<file path="config.mk">
export PLATFORM = asap7
export DESIGN_NAME = multicycle_ctrl
export DESIGN_NICKNAME = d
export VERILOG_FILES = /design/src/rtl/multicycle_ctrl.sv
export SDC_FILE = /design/constraint.sdc
export NUM_CORES = 1
export LEC_CHECK = 0
export ABC_AREA = 0
export BUFFER_PORTS_ARGS = -buffer_cell BUFx2_ASAP7_75t_R
export CAP_MARGIN = 15
export CORE_MARGIN = 2.5
export CORE_UTILIZATION = 47
export CORNER = BC
export DETAILED_ROUTE_END_ITERATION = 8
export GPL_TIMING_DRIVEN = 1
export PLACE_DENSITY = 0.88
export SYNTH_ARGS = -nofsm -noshare
export SYNTH_HDL_FRONTEND = slang
export SYNTH_SLANG_ARGS = --single-unit
</file>
<file path="constraint.sdc">
# times in ps, capacitances in fF
create_clock -name clk -period 220 [get_ports clk]
set_clock_uncertainty 10 [all_clocks]
set_input_delay 11 -clock clk [delete_from_list [all_inputs] [get_ports clk]]
set_output_delay 11 -clock clk [all_outputs]
set_load 1 [all_outputs]
</file>
<file path="src/rtl/multicycle_ctrl.sv">
// Multi-cycle LEGv8 control sequencer: FETCH/DECODE/EXEC/MEM/WB with NZVC
// flag register, PC update command and a memory-handshake timeout watchdog.
module multicycle_ctrl #(
  parameter int unsigned MEM_TIMEOUT = 16
) (
  input  logic        clk,
  input  logic        reset_n,
  input  logic [31:0] instr,
  input  logic        instr_valid,
  output logic        instr_ready,
  input  logic        zero,
  input  logic        negative,
  input  logic        overflow,
  input  logic        carry_out,
  input  logic        mem_ready,
  output logic        mem_req,
  output logic        Reg2Loc,
  output logic        RegWrite,
  output logic        MemWrite,
  output logic        MemToReg,
  output logic        immSel,
  output logic        ALUsrc,
  output logic [2:0]  ALUop,
  output logic [3:0]  LDURBsel,
  output logic        pc_en,
  output logic [1:0]  pc_sel,
  output logic [3:0]  flags,
  output logic        instr_done,
  output logic        error
);

  localparam int unsigned INSTR_W = 32;
  localparam int unsigned CNT_W   = 8;

  typedef enum logic [2:0] {
    S_FETCH, S_DECODE, S_EXEC, S_MEM, S_WB, S_ERROR
  } state_t;

  typedef enum logic [3:0] {
    I_ILL, I_ADDI, I_ADDS, I_SUBS, I_LDUR, I_LDURB,
    I_STUR, I_STURB, I_B, I_CBZ, I_BLT
  } iclass_t;

  state_t             state, state_nx;
  logic [INSTR_W-1:0] ir;
  logic [CNT_W-1:0]   mem_cnt, mem_cnt_nx;
  iclass_t            icls;

  logic is_load, is_store, is_mem, is_byte, is_branch, is_flagset;
  logic mem_timeout;
  logic ex_reg2loc, ex_immsel, ex_alusrc;
  logic [2:0] ex_aluop;
  logic unused_ir_bits;

  // Register-index and immediate fields are consumed by the datapath, not here
  assign unused_ir_bits = ^ir[20:5];

  // Opcode classification of the latched instruction
  always_comb begin
    icls = I_ILL;
    if (ir[31:22] == 10'b1001000100)                          icls = I_ADDI;
    else if (ir[31:21] == 11'b10101011000)                    icls = I_ADDS;
    else if (ir[31:21] == 11'b11101011000)                    icls = I_SUBS;
    else if (ir[31:21] == 11'b11111000010)                    icls = I_LDUR;
    else if (ir[31:21] == 11'b00111000010)                    icls = I_LDURB;
    else if (ir[31:21] == 11'b11111000000)                    icls = I_STUR;
    else if (ir[31:21] == 11'b00111000000)                    icls = I_STURB;
    else if (ir[31:26] == 6'b000101)                          icls = I_B;
    else if (ir[31:24] == 8'b10110100)                        icls = I_CBZ;
    else if (ir[31:24] == 8'b01010100 && ir[4:0] == 5'b01011) icls = I_BLT;
  end

  assign is_load    = (icls == I_LDUR) || (icls == I_LDURB);
  assign is_store   = (icls == I_STUR) || (icls == I_STURB);
  assign is_mem     = is_load || is_store;
  assign is_byte    = (icls == I_LDURB) || (icls == I_STURB);
  assign is_branch  = (icls == I_B) || (icls == I_CBZ) || (icls == I_BLT);
  assign is_flagset = (icls == I_ADDS) || (icls == I_SUBS);

  assign mem_timeout = (mem_cnt == CNT_W'(MEM_TIMEOUT - 1));

  // Operand/ALU controls set up in EXEC and held through MEM and WB
  always_comb begin
    ex_reg2loc = 1'b0;
    ex_immsel  = 1'b0;
    ex_alusrc  = 1'b0;
    ex_aluop   = 3'b000;
    unique case (icls)
      I_ADDI: begin
        ex_alusrc = 1'b1;
        ex_immsel = 1'b1;
        ex_aluop  = 3'b010;
      end
      I_ADDS: begin
        ex_reg2loc = 1'b1;
        ex_aluop   = 3'b010;
      end
      I_SUBS: begin
        ex_reg2loc = 1'b1;
        ex_aluop   = 3'b011;
      end
      I_LDUR, I_LDURB, I_STUR, I_STURB: begin
        ex_alusrc = 1'b1;
        ex_aluop  = 3'b010;
      end
      default: ;
    endcase
  end

  // State, latched instruction, flags and MEM wait counter
  always_ff @(posedge clk or negedge reset_n) begin
    if (!reset_n) begin
      state   <= S_FETCH;
      ir      <= '0;
      flags   <= 4'b0000;
      mem_cnt <= '0;
    end else begin
      state   <= state_nx;
      mem_cnt <= mem_cnt_nx;
      if (state == S_FETCH && instr_valid) ir <= instr;
      if (state == S_EXEC && is_flagset) flags <= {negative, zero, overflow, carry_out};
    end
  end

  // Next state and datapath control outputs
  always_comb begin
    state_nx    = state;
    instr_ready = 1'b0;
    mem_req     = 1'b0;
    Reg2Loc     = 1'b0;
    RegWrite    = 1'b0;
    MemWrite    = 1'b0;
    MemToReg    = 1'b0;
    immSel      = 1'b0;
    ALUsrc      = 1'b0;
    ALUop       = 3'b000;
    LDURBsel    = 4'd0;
    pc_en       = 1'b0;
    pc_sel      = 2'b00;
    instr_done  = 1'b0;
    error       = 1'b0;

    if (state == S_EXEC || state == S_MEM || state == S_WB) begin
      Reg2Loc = ex_reg2loc;
      immSel  = ex_immsel;
      ALUsrc  = ex_alusrc;
      ALUop   = ex_aluop;
    end

    unique case (state)
      S_FETCH: begin
        instr_ready = 1'b1;
        if (instr_valid) state_nx = S_DECODE;
      end
      S_DECODE: begin
        state_nx = (icls == I_ILL) ? S_ERROR : S_EXEC;
      end
      S_EXEC: begin
        if (is_branch) begin
          pc_en      = 1'b1;
          instr_done = 1'b1;
          if (icls == I_B)        pc_sel = 2'b01;
          else if (icls == I_CBZ) pc_sel = zero ? 2'b10 : 2'b00;
          else                    pc_sel = (flags[3] != flags[1]) ? 2'b10 : 2'b00;
          state_nx = S_FETCH;
        end else if (is_mem) begin
          state_nx = S_MEM;
        end else begin
          state_nx = S_WB;
        end
      end
      S_MEM: begin
        mem_req  = 1'b1;
        MemWrite = is_store;
        LDURBsel = is_byte ? 4'd1 : 4'd8;
        if (mem_ready) begin
          if (is_store) begin
            pc_en      = 1'b1;
            instr_done = 1'b1;
            state_nx   = S_FETCH;
          end else begin
            state_nx = S_WB;
          end
        end else if (mem_timeout) begin
          state_nx = S_ERROR;
        end
      end
      S_WB: begin
        RegWrite   = 1'b1;
        MemToReg   = is_load;
        pc_en      = 1'b1;
        instr_done = 1'b1;
        state_nx   = S_FETCH;
      end
      S_ERROR: begin
        error = 1'b1;
      end
      default: begin
        state_nx = S_ERROR;
      end
    endcase
  end

  // Wait counter runs only while staying in MEM; any exit clears it
  always_comb begin
    mem_cnt_nx = '0;
    if (state == S_MEM && state_nx == S_MEM) mem_cnt_nx = mem_cnt + CNT_W'(1);
  end

endmodule

</file>
# ---- Word-level counts from Yosys, hierarchy flattened
# Index checks and enable logic that the tools add are counted.
dict set report totals {
  inputBits 40
  output_inout_bits 24
  wordCells 97
  ff_bits 47
}
dict set report op_classes {
  muxes 45
  n_eq_ne 29
  n_reduce_logical 18
  n_addsub 1
}
# op n
set op_table {}
lappend op_table {{2-to-1 mux 4 bit} 12}
lappend op_table {{equality test 11 bit (second input constant)} 4}
lappend op_table {{2-to-1 mux 3 bit} 8}
lappend op_table {{equality test 11 x 9 -> 1 bit (second input constant)} 2}
lappend op_table {{case mux 3 bit (6 select lines)} 1}
lappend op_table {{equality test 4 x 3 -> 1 bit (second input constant)} 4}
lappend op_table {{2-to-1 mux 1 bit} 15}
lappend op_table {{equality test 4 bit (second input constant)} 3}
lappend op_table {{2-to-1 mux 2 bit} 6}
lappend op_table {{equality test 10 bit (second input constant)} 1}
lappend op_table {{equality test 3 x 2 -> 1 bit (second input constant)} 3}
lappend op_table {{logical OR 1 bit} 9}
lappend op_table {{adder 8 x 1 -> 8 bit (second input constant)} 1}
lappend op_table {{equality test 4 x 2 -> 1 bit (second input constant)} 2}
lappend op_table {{equality test 8 x 4 -> 1 bit (second input constant)} 1}
lappend op_table {{equality test 8 x 7 -> 1 bit (second input constant)} 1}
lappend op_table {{equality test 8 bit (second input constant)} 1}
lappend op_table {{2-to-1 mux 8 bit} 1}
lappend op_table {{equality test 3 bit (second input constant)} 2}
lappend op_table {{equality test 6 x 3 -> 1 bit (second input constant)} 1}
lappend op_table {{OR reduction 6 bit} 1}
lappend op_table {{equality test 5 x 4 -> 1 bit (second input constant)} 1}
lappend op_table {{OR reduction 5 bit} 1}
lappend op_table {{equality test 4 x 1 -> 1 bit (second input constant)} 1}
lappend op_table {{other kinds (8)} 11}

# ---- Logic depth before layout (Yosys ltp)
# Gate-level depths: netlist of the first run.
dict set report depth {
  depth_word 21
  depth_mapped 7
  ltp_nobuf 6
}

# ---- Least setup slack after synthesis of the first run
# Ideal clock, no wire load.
dict set report synth_path {
  path_type {register -> register}
  startpoint {register ir[24]}
  endpoint {register flags[0]}
  t_required_ps 204.8
  synth_period_minus_slack_ps 229.4
  path_stages_with_launch 8
  path_slack_ps -9.4
  setup_ps 5.2
  t_arrival_ps 214.2
  cell_sequence {DFFASRHQNx1 > NAND2x1 > OR5x1 > OR4x1 > AND3x1 > BUFx6f > OR4x1 > OA21x2}
}
dict set report synth_between {
  elab_chain_cells 15
}
# element line
set synth_lines {}
lappend synth_lines {{start: declaration} 45} ;# logic [INSTR_W-1:0] ir;
lappend synth_lines {{start signal: assignment} 120} ;# if (state == S_FETCH && instr_valid) ir <= instr;
lappend synth_lines {{equality test 8 x 7 -> 1 bit} 70} ;# else if (ir[31:24] == 8'b01010100 && ir[4:0] == 5'b01011) icls = I_BLT;
lappend synth_lines {{logical AND 1 bit} 70}
lappend synth_lines {{2-to-1 mux 4 bit} 70}
lappend synth_lines {{2-to-1 mux 4 bit} 69} ;# else if (ir[31:24] == 8'b10110100) icls = I_CBZ;
lappend synth_lines {{2-to-1 mux 4 bit} 68} ;# else if (ir[31:26] == 6'b000101) icls = I_B;
lappend synth_lines {{2-to-1 mux 4 bit} 67} ;# else if (ir[31:21] == 11'b00111000000) icls = I_STURB;
lappend synth_lines {{2-to-1 mux 4 bit} 66} ;# else if (ir[31:21] == 11'b11111000000) icls = I_STUR;
lappend synth_lines {{2-to-1 mux 4 bit} 65} ;# else if (ir[31:21] == 11'b00111000010) icls = I_LDURB;
lappend synth_lines {{2-to-1 mux 4 bit} 64} ;# else if (ir[31:21] == 11'b11111000010) icls = I_LDUR;
lappend synth_lines {{2-to-1 mux 4 bit} 63} ;# else if (ir[31:21] == 11'b11101011000) icls = I_SUBS;
lappend synth_lines {{2-to-1 mux 4 bit} 62} ;# else if (ir[31:21] == 11'b10101011000) icls = I_ADDS;
lappend synth_lines {{2-to-1 mux 4 bit (*)} 61} ;# if (ir[31:22] == 10'b1001000100) icls = I_ADDI;
lappend synth_lines {{equality test 4 x 2 -> 1 bit} 78} ;# assign is_flagset = (icls == I_ADDS) || (icls == I_SUBS);
lappend synth_lines {{logical OR 1 bit (*)} 78}
lappend synth_lines {{logical AND 1 bit (*)} 121} ;# if (state == S_EXEC && is_flagset) flags <= {negative, zero, overflow, carry_out};
lappend synth_lines {{end signal: assignment} 121}
lappend synth_lines {{end: declaration} 27} ;# output logic [3:0] flags,
# Every way passes the cells marked *; elsewhere a longest branch is shown, timed or not.
# A chain may end at the register's enable or synchronous reset.

# ---- Final worst setup path of the first run
dict set report layout_path {
  startpoint {register ir[24]}
  endpoint {output port ALUop[1]}
}
dict set report layout_between {
  elab_chain_cells 16
}
# element line
set layout_lines {}
lappend layout_lines {{equality test 8 x 7 -> 1 bit} 70}
lappend layout_lines {{logical AND 1 bit} 70}
lappend layout_lines {{2-to-1 mux 4 bit} 70}
lappend layout_lines {{2-to-1 mux 4 bit} 69}
lappend layout_lines {{2-to-1 mux 4 bit} 68}
lappend layout_lines {{2-to-1 mux 4 bit} 67}
lappend layout_lines {{2-to-1 mux 4 bit} 66}
lappend layout_lines {{2-to-1 mux 4 bit} 65}
lappend layout_lines {{2-to-1 mux 4 bit} 64}
lappend layout_lines {{2-to-1 mux 4 bit} 63}
lappend layout_lines {{2-to-1 mux 4 bit} 62}
lappend layout_lines {{2-to-1 mux 4 bit (*)} 61}
lappend layout_lines {{equality test 4 x 3 -> 1 bit (tied with other cells)} 88} ;# unique case (icls)
lappend layout_lines {{OR reduction 6 bit (no line)} --}
lappend layout_lines {{case mux 2 bit (2 select lines) (*)} 88}
lappend layout_lines {{2-to-1 mux 3 bit (*)} 143} ;# if (state == S_EXEC || state == S_MEM || state == S_WB) begin
lappend layout_lines {{end: declaration} 23} ;# output logic [2:0] ALUop,
# Marked as above.

==> impl_metrics.py, run 1 <==
metrics = {
    "detailed_routing": {
        "drt-wirelength-per-cell_um": 1.97,
        "drtIter0Drc": 96,
        "firstDrtPassIters": 4,
        "antenna_left": 0,
        "wirelength_um": 844,
        "via_per_inst": 6.39,
        "drc": 0,
        "via_count": 2737,
    },
    "synth": {
        "yosysUniqueCellTypes": 29,
        "yosysSeqAreaShare_pct": 43.8,
        "yosysMostFrequentCell": "DFFASRHQNx1",
        "synth_ff_type": "DFFASRHQNx1",
        "ys_top_cells_by_count": "DFFASRHQNx1 (31), AND3x1 (24), INVx1 (17)",
        "syn_avg_cell_area_um2": 0.138,
        "yosys_warnings": 1,
        "synth_top_area_share_pct": 43.8,
        "syn_inst": 195,
        "synth_top_area_cell": "DFFASRHQNx1",
        "ys_top_cells_by_area": "DFFASRHQNx1 (44%), AND3x1 (7.8%), AO21x1 (5.2%), NOR2x1 (4.9%), NAND2x1 (4.6%)",
        "synth_area_um2": 26.8,
        "synth_async_sr_flop_share_pct": 100,
        "ys_ff_latch": 31,
    },
    "placement": {
        "io_buffer_count": 44,
        "hpwl_um": 518,
        "place_congestion": 0.537,
    },
    "clock_network": {
        "cts_buffers": 5,
        "clock_sinks": 31,
        "clockRootBuffer": "BUFx2",
        "cts.path.max_buffers": 2,
        "clkTransAtPathRegs_ps": 25,
        "cts_tree": "done",
        "clock_latency_ps": 38,
        "htree_levels": 2,
    },
    "setup_path": {
        "required_ps": 199,
        "path_buf_inv": 3,
        "critPathTopFamily": "simple AND/OR/NAND/NOR gates",
        "critPathMaxFanout": 4,
        "critPathKind": "reg2out",
        "crit_arrival_ps": 245,
        "critPathCaptureType": "output pin",
        "cp-start-kind": "flop",
        "cpPeakStageDelay_ps": 52,
        "crit_chain": "BUFx3 > OR5x1 > OR3x1 > AND3x4 > BUFx6f > AOI21x1 > OA21x2 > BUFx3",
        "cp_slowest_cell": "DFFASRHQNx1",
        "crit_top_cell": "BUFx3",
    },
    "power": {
        "p_per_area_mw_per_mm2": 24800,
        "intPower_mw": 0.648,
        "p_leak_nw": 24.1,
        "power.total_mw": 1.04,
        "combPwrFrac_pct": 54.7,
        "p_seq_share_pct": 30.5,
        "power.switching_mw": 0.393,
        "clkPwrFrac_pct": 14.8,
        "switching_share_pct": 37.8,
        "ir_drop_mv": 6.80,
    },
    "sta": {
        "rsz0062_at_grt": "true",
        "fin_crit_ps": 265,
        "hold_viol": 0,
        "period_share_pct": 121,
        "holdWs_ps": 2.11,
        "fmax_ghz": 3.77,
        "worstMarginPinSlew_ps": 108,
        "relSlewSlack_pct": 66.3,
        "setup_slack_ps": -45.5,
        "drv_slew": 0,
        "setup_viol": 20,
    },
    "global_route": {
        "grt_pass1_wl_um": 1300,
        "track_usage_pct": 6.30,
        "grt_max_degree": 32,
        "first_global_vias": 2613,
        "grt_overflow": 0,
    },
    "finish": {
        "multi_input_area_um2": 13.8,
        "fin_nets": 413,
        "drive_gt1_share_pct": 51.6,
        "register_area_um2": 11.8,
        "fillers": 216,
        "antenna_cells": 0,
        "area_growth_pct": 56.7,
        "utilization_pct": 76.8,
    },
    "floorplan": {
        "std_cell_rows": 27,
        "die_w_um": 12.6,
        "die_area_um2": 158,
        "pin_count": 64,
        "die_y_um": 12.6,
        "start_util_pct": 49.0,
        "coreArea_um2": 54.7,
    },
    "run_status": {
        "status": "finished with violations",
        "violations": "negative setup slack",
    },
    "flow_run": {
        "drv_cap": 0,
    },
    "hold_path": {
        "hp-class": "in2reg",
    },
}
## layout make-up
type,count,share of cell area (%)
clock buffer,7,1.70
clock inverter,1,0.208
inverter,17,1.80
multi-input combinational,135,32.9
sequential,31,28.0
tap,54,3.75
tie,34,3.54
timing repair buffer,149,28.1
## worst reg2reg max path: stages, from the launching register on
cell	delay (ps)
DFFASRHQNx1	52
BUFx3	19
OR5x1	37
OR3x1	27
AND3x4	21
BUFx3	15
OR4x1	32
OA21x2	21
## cells by family after synthesis
kind of cell / Yosys count / synth area share, %
AO/OA/AOI/OAI: 33 / 12.5
XOR/XNOR: 4 / 2.39
buffers and inverters: 27 / 5.98
flip-flops: 31 / 43.8
other: 2 / 0.326
AND/OR/NAND/NOR: 98 / 35.0
## final timing paths
path                          start       end  slack, ps  cells after the start
setup / recovery             ir[24]  ALUop[1]        -45                      8
hold / removal                 zero  flags[2]          2                      4
setup reg to reg             ir[24]  flags[3]        -18                      7
hold reg to reg            flags[0]  flags[0]         41                      2
max in group asynchronous   reset_n  flags[3]        164                      4
min in group asynchronous   reset_n    ir[23]          7                      4
## stage by stage
stage / instances / TNS [ps] / worst slack (ps) / area [µm²]
floorplan: 227 / -17.0 / -4.07 / 28.2
global placement: 342 / -28.1 / -4.02 / 34.6
detailed placement: 342 / -39.0 / -5.70 / 34.6
CTS: 426 / -432 / -39.2 / 41.6
global route: 428 / -603 / -50.1 / 42.0
finish: 428 / -520 / -45.5 / 42.0
## metal layers
metal  track usage (%)  wire (µm)  vias up
M1                   -          -      999
M3                14.2        444      237
M6                   0          0        0
M5                2.85         55        2
M2                10.9        240     1445
M7                   0          0        -
M4                2.36        103       54
## placed cells by master, fill, tap and decap left out, drive strengths merged, types with 2 or more instances in the layout
| master | count |
|---|---|
| AND2 | 10 |
| AND3 | 24 |
| AND4 | 5 |
| AND5 | 3 |
| AO21 | 16 |
| AO221 | 2 |
| BUF | 156 |
| DFFASRHQN | 31 |
| INV | 18 |
| NAND2 | 14 |
| NAND3 | 3 |
| NOR2 | 15 |
| NOR3 | 3 |
| OA21 | 9 |
| OA211 | 2 |
| OR2 | 4 |
| OR3 | 7 |
| OR4 | 5 |
| OR5 | 5 |
| TIEHI | 31 |
| TIELO | 3 |
| XOR2 | 4 |
## state kept, by name, summed over array words and instances, names as in the netlist
| signal | count |
|---|---|
| flags | 4 |
| ir | 16 |
| mem_cnt | 8 |
| state | 3 |
## power by group through the flow
stage	sequential, mW	clock, mW	combinational [mW]
global placement	0.326	0	0.396
floorplan	0.319	0	0.297
global route	0.320	0.158	0.590
detailed placement	0.328	0	0.401
finish	0.318	0.154	0.570
CTS	0.314	0.151	0.533
## timing repair
item | 4_1_cts | 5_1_grt
setup buffers | 10 | 3
pin swaps | 18 | 9
hold buffers | 67 | 0
hold endpoints to repair | 60 | 0
setup endpoints to repair | 19 | 20
gates cloned | 0 | 0
gates resized for setup | 19 | 4
Power figures use the tool's default switching activity.
==> inputs of run 2 (changes only) <==
--- a/config.mk
+++ b/config.mk
@@ -14,6 +14,7 @@
 export DETAILED_ROUTE_END_ITERATION = 8
 export GPL_TIMING_DRIVEN = 1
 export PLACE_DENSITY = 0.88
+export SETUP_SLACK_MARGIN = 10.0
 export SYNTH_ARGS = -nofsm -noshare
 export SYNTH_HDL_FRONTEND = slang
 export SYNTH_SLANG_ARGS = --single-unit
==> run 2 against run 1 <==
Against the previous run:
- the run still ends with negative setup slack unresolved
- core utilization shrank 0.37 points
- count of clock-buffer cells in the layout grew 1
- total power shrank 1.4%
- register-to-register slack gained 5 ps
- sequential cell count is the same
- cell count shrank 0.70%
==> impl_metrics.py, run 2 (same netlist as run 1, synthesis figures left out) <==
metrics = {
    "detailed_routing": {
        "drtIter0Drc": 75,
        "antenna_left": 0,
        "via_count": 2652,
        "firstDrtPassIters": 4,
        "drt-wirelength-per-cell_um": 1.96,
        "via_per_inst": 6.24,
        "wirelength_um": 831,
        "drc": 0,
    },
    "global_route": {
        "grt_max_degree": 32,
        "grt_overflow": 0,
        "first_global_vias": 2496,
        "use_m3_pct": 13.4,
        "grtUsagem2_pct": 12.3,
        "grt_pass1_wl_um": 1280,
        "track_usage_pct": 6.10,
        "grt-busiest-layer": "M3",
        "grt_util_m4_pct": 2.28,
    },
    "setup_path": {
        "rr_startpoint": "ir[25]",
        "cpPeakStageDelay_ps": 48,
        "cp_slowest_cell": "DFFASRHQNx1",
        "critPathTopFamily": "simple AND/OR/NAND/NOR gates",
        "crit_arrival_ps": 238,
        "path_buf_inv": 3,
        "worst_r2r_path_depth": 7,
        "cp-start-kind": "flop",
        "critPathKind": "reg2out",
        "critPathMaxFanout": 4,
        "r2r-end": "flags[1]",
        "r2r_slack_ps": -13,
        "critPathCaptureType": "output pin",
        "required_ps": 199,
        "crit_chain": "BUFx3 > OR5x1 > OR3x1 > AND3x4 > BUFx6f > AOI21x1 > OA21x2 > BUFx3",
        "crit_top_cell": "BUFx3",
    },
    "finish": {
        "area_growth_pct": 56.0,
        "fin_nets": 410,
        "final_cell_mix": "BUFx2 (108), BUFx3 (39), DFFASRHQNx1 (31), TIEHIx1 (31), AND3x1 (22)",
        "largest_register": "ir",
        "largest_reg_flops": 16,
        "reg_top3": "ir (16), mem_cnt (8), flags (4)",
        "final_common_cell": "BUFx2",
        "drive_gt1_share_pct": 50.9,
        "antenna_cells": 0,
    },
    "power": {
        "switching_share_pct": 37.6,
        "p_seq_share_pct": 30.6,
        "power.switching_mw": 0.387,
        "ir_drop_mv": 5.13,
        "power.total_mw": 1.03,
        "combPwrFrac_pct": 55.2,
        "clkPwrFrac_pct": 14.2,
        "p_leak_nw": 23.9,
        "intPower_mw": 0.640,
        "p_per_area_mw_per_mm2": 24600,
    },
    "clock_network": {
        "htree_levels": 2,
        "clock_sinks": 31,
        "cts_buffers": 5,
        "cts_tree": "done",
        "clockRootBuffer": "BUFx2",
        "clock_latency_ps": 37,
        "clkTransAtPathRegs_ps": 21,
        "cts.path.max_buffers": 2,
    },
    "placement": {
        "place_congestion": 0.511,
        "io_buffer_count": 44,
        "hpwl_um": 517,
    },
    "sta": {
        "hold_viol": 0,
        "relSlewSlack_pct": 68.3,
        "setup_viol": 19,
        "rsz0062_at_grt": "true",
        "fin_crit_ps": 259,
        "holdWs_ps": 0.0579,
        "setup_slack_ps": -39.1,
        "period_share_pct": 118,
        "drv_slew": 0,
        "fmax_ghz": 3.86,
        "worstMarginPinSlew_ps": 102,
    },
    "floorplan": {
        "die_y_um": 12.6,
        "die_area_um2": 158,
        "pin_count": 64,
        "die_w_um": 12.6,
        "start_util_pct": 49.0,
        "coreArea_um2": 54.7,
        "std_cell_rows": 27,
    },
    "run_status": {
        "violations": "negative setup slack",
        "status": "finished with violations",
    },
    "flow_run": {
        "drv_cap": 0,
    },
    "hold_path": {
        "hp-class": "in2async",
    },
}
==> run 2: through the flow <==
stage / setup slack, ps / instance area (µm²) / cells / util (%) / TNS [ps]
after global placement: -2.64 / 34.4 / 339 / 62.8 / -3.77
after detailed placement: -6.08 / 34.4 / 339 / 62.8 / -17.4
after global routing: -44.2 / 41.8 / 425 / 76.4 / -512
after CTS: -37.6 / 41.2 / 421 / 75.2 / -396
after floorplan: -4.01 / 28.2 / 227 / - / -16.7
final: -39.1 / 41.8 / 425 / 76.4 / -436
==> run 2: final cells by class <==
class,instances,area [µm²]
Tap cell,54,1.57
Multi-Input combinational cell,135,13.9
Tie cell,34,1.49
Inverter,17,0.758
Sequential cell,31,11.8
Clock buffer,8,0.744
Timing Repair Buffer,146,11.6
Fill cell,230,12.9
==> run 2: worst min-delay path, stage by stage <==
cell,delay (ps)
BUFx2,10
BUFx2,12
BUFx2,44
==> run 2: power groups by stage <==
stage	combinational, mW	sequential, mW	clock, mW
detailed placement	0.406	0.318	0
finish	0.566	0.314	0.146
floorplan	0.297	0.319	0
global route	0.587	0.317	0.152
global placement	0.401	0.317	0
CTS	0.521	0.312	0.144
==> run 2: metal layers <==
metal | up-vias | routed length (µm)
M5 | 0 | 19
M2 | 1416 | 258
M3 | 213 | 447
M4 | 30 | 106
M1 | 993 | -
M7 | - | 0
M6 | 0 | 0
==> run 2: timing repair <==
item,4_1_cts,5_1_grt
hold buffers,66,1
setup endpoints to repair,20,30
pin swaps,22,5
setup buffers,9,4
endpoints found under the hold margin,60,1
resized for setup,19,4
cloned,0,0
==> run 2: how the worst max path moves through the flow <==
stage           start        to  depth (start not counted)
4_1_cts        ir[25]  ALUop[1]                          8
2_1_floorplan  ir[24]  flags[0]                          7
3_3_place_gp   ir[23]  ALUop[1]                          8
6_report       ir[25]  ALUop[1]                          8
3_5_place_dp   ir[23]  ALUop[1]                          8
5_1_grt        ir[26]  ALUop[1]                          8
==> inputs of run 3 (changes only) <==
--- a/config.mk
+++ b/config.mk
@@ -8,7 +8,7 @@
 export ABC_AREA = 0
 export BUFFER_PORTS_ARGS = -buffer_cell BUFx2_ASAP7_75t_R
 export CAP_MARGIN = 15
-export CORE_MARGIN = 2.5
+export CORE_MARGIN = 0.75
 export CORE_UTILIZATION = 47
 export CORNER = BC
 export DETAILED_ROUTE_END_ITERATION = 8
==> run 3 against run 2 <==
Against the previous run:
- the run ends with negative hold slack, negative setup slack unresolved
- sequential power about the same
- non-clock buffer count up 3
- design area up 1.3%
- worst setup slack worse by 6.3 ps
- critical endpoint is now pc_sel[1]
- largest cell class unchanged
- highest routed layer unchanged
==> impl_metrics.py, run 3 (same netlist as run 1, synthesis figures left out) <==
metrics = {
    "power": {
        "p_per_area_mw_per_mm2": 25800,
        "switching_share_pct": 36.3,
        "power.total_mw": 1.09,
        "clkPwrFrac_pct": 18.6,
        "p_seq_share_pct": 29.0,
        "power.switching_mw": 0.397,
        "ir_drop_mv": 5.96,
        "combPwrFrac_pct": 52.4,
        "intPower_mw": 0.697,
        "p_leak_nw": 24.6,
    },
    "finish": {
        "area_growth_pct": 58.0,
        "instances_no_fill": 428,
        "fin_nets": 413,
        "design_area_um2": 42.4,
        "drive_gt1_share_pct": 51.9,
        "final_common_cell": "BUFx2",
        "largest_register": "ir",
        "largest_reg_flops": 16,
        "antenna_cells": 0,
        "final_cell_mix": "BUFx2 (104), BUFx3 (45), DFFASRHQNx1 (31), TIEHIx1 (31), AND3x1 (21)",
        "reg_top3": "ir (16), mem_cnt (8), flags (4)",
    },
    "detailed_routing": {
        "via_per_inst": 6.41,
        "drt-m2-wl_um": 221,
        "wirelength_um": 781,
        "via_count": 2743,
        "wl_m3_um": 441,
        "firstDrtPassIters": 3,
        "drtIter0Drc": 72,
        "drc": 0,
        "dr_wl_m4_um": 90,
        "drt-wirelength-per-cell_um": 1.82,
        "antenna_left": 0,
    },
    "placement": {
        "hpwl_um": 436,
        "dp.cells": 340,
        "place_congestion": 0.507,
        "place_area_um2": 34.5,
        "io_buffer_count": 44,
    },
    "clock_network": {
        "clock_sinks": 31,
        "clock_latency_ps": 39,
        "clkTransAtPathRegs_ps": 25,
        "cts_buffers": 5,
        "cts.path.max_buffers": 2,
        "htree_levels": 2,
        "clockRootBuffer": "BUFx2",
        "cts_tree": "done",
    },
    "sta": {
        "setup_slack_ps": -45.3,
        "hold_viol": 2,
        "rsz0062_at_grt": "true",
        "holdWs_ps": -1.71,
        "drv_slew": 0,
        "fmax_ghz": 3.77,
        "worstMarginPinSlew_ps": 103,
        "period_share_pct": 121,
        "fin_crit_ps": 265,
        "setup_viol": 20,
        "relSlewSlack_pct": 67.9,
    },
    "run_status": {
        "status": "finished with violations",
        "violations": "negative hold slack, negative setup slack",
    },
    "setup_path": {
        "cp_slowest_cell": "DFFASRHQNx1",
        "required_ps": 199,
        "critPathKind": "reg2out",
        "cpPeakStageDelay_ps": 51,
        "crit_top_cell": "BUFx3",
        "crit_arrival_ps": 244,
        "crit_chain": "BUFx3 > INVx2 > AND4x2 > AND3x2 > OR2x2 > AND2x4 > OA211x2 > BUFx3",
        "critPathCaptureType": "output pin",
        "path_buf_inv": 3,
        "cp-start-kind": "flop",
        "critPathTopFamily": "simple AND/OR/NAND/NOR gates",
        "critPathMaxFanout": 5,
    },
    "flow_run": {
        "drv_cap": 0,
    },
    "global_route": {
        "grt_overflow": 0,
        "grt_max_degree": 32,
        "track_usage_pct": 12.0,
        "first_global_vias": 2571,
        "grt_pass1_wl_um": 1170,
    },
    "floorplan": {
        "start_util_pct": 49.0,
        "die_w_um": 9.05,
        "die_y_um": 9.05,
        "coreArea_um2": 54.7,
        "pin_count": 64,
        "std_cell_rows": 27,
        "die_area_um2": 82.0,
    },
    "hold_path": {
        "hp-class": "in2async",
    },
}
## run 3: changes by cell type in the layout (fill, tap and decap cells not counted)
cell	change
NOR2x2	+1
BUFx12	+2
AND3x1	-1
NOR2x1	-1
BUFx2	-4
AND3x4	-1
BUFx4f	-1
AND3x2	+2
BUFx3	+6
## run 3: what timing repair did
item	CTS	global route
pin swaps	15	11
hold endpoints to repair	60	1
setup buffers	6	8
endpoints found under the setup margin	20	26
hold buffers	66	1
resized for setup	15	11
## run 3: metrics by stage
| step | TNS [ps] | setup WS (ps) | utilization [%] | hold WS [ps] |
|---|---|---|---|---|
| floorplan | -16.7 | -4.01 | - | -15.9 |
| global placement | -11.1 | -3.69 | 63.0 | 15.7 |
| detailed placement | -20.3 | -6.19 | 63.0 | 15.8 |
| CTS | -425 | -43.7 | 75.3 | 0.670 |
| global route | -631 | -52.0 | 77.4 | 0.609 |
| finish | -519 | -45.3 | 77.4 | -1.71 |
## run 3: path summary, 6_finish.rpt
kind / slack [ps] / depth (start not counted) / startpoint / endpoint
max: -45 / 8 / ir[26] / pc_sel[1]
max in group asynchronous: 179 / 3 / reset_n / mem_cnt[5]
min: -2 / 3 / reset_n / mem_cnt[1]
max reg2reg: -15 / 9 / ir[26] / state[0]
min in group clk: 8 / 5 / instr[25] / ir[25]
min reg2reg: 41 / 2 / mem_cnt[3] / mem_cnt[3]
## run 3: power by group through the flow
| stage | Clock [mW] | Sequential [mW] | Combinational [mW] |
|---|---|---|---|
| after floorplan | 0 | 0.319 | 0.297 |
| after global placement | 0 | 0.322 | 0.400 |
| after detailed placement | 0 | 0.324 | 0.405 |
| after CTS | 0.199 | 0.316 | 0.524 |
| after global routing | 0.209 | 0.320 | 0.591 |
| final | 0.204 | 0.317 | 0.573 |
## run 3: layer usage
layer	global-route usage [%]	part of all wire (%)
M3	29.0	56
M4	2.43	12
M2	22.7	28
M6	0	0
M5	3.58	3.5
M7	0	0
## run 3: worst min-delay path, stage by stage
cell and delay, ps:
BUFx2 10, BUFx2 11, BUFx2 45
## run 3: area by class of cell
class	count	area, µm²
clock buffer	8	1.06
fill	223	12.3
inverter	17	0.758
multi-input combinational	135	13.9
sequential	31	11.8
tap	54	1.57
tie	34	1.49
timing repair buffer	149	11.9
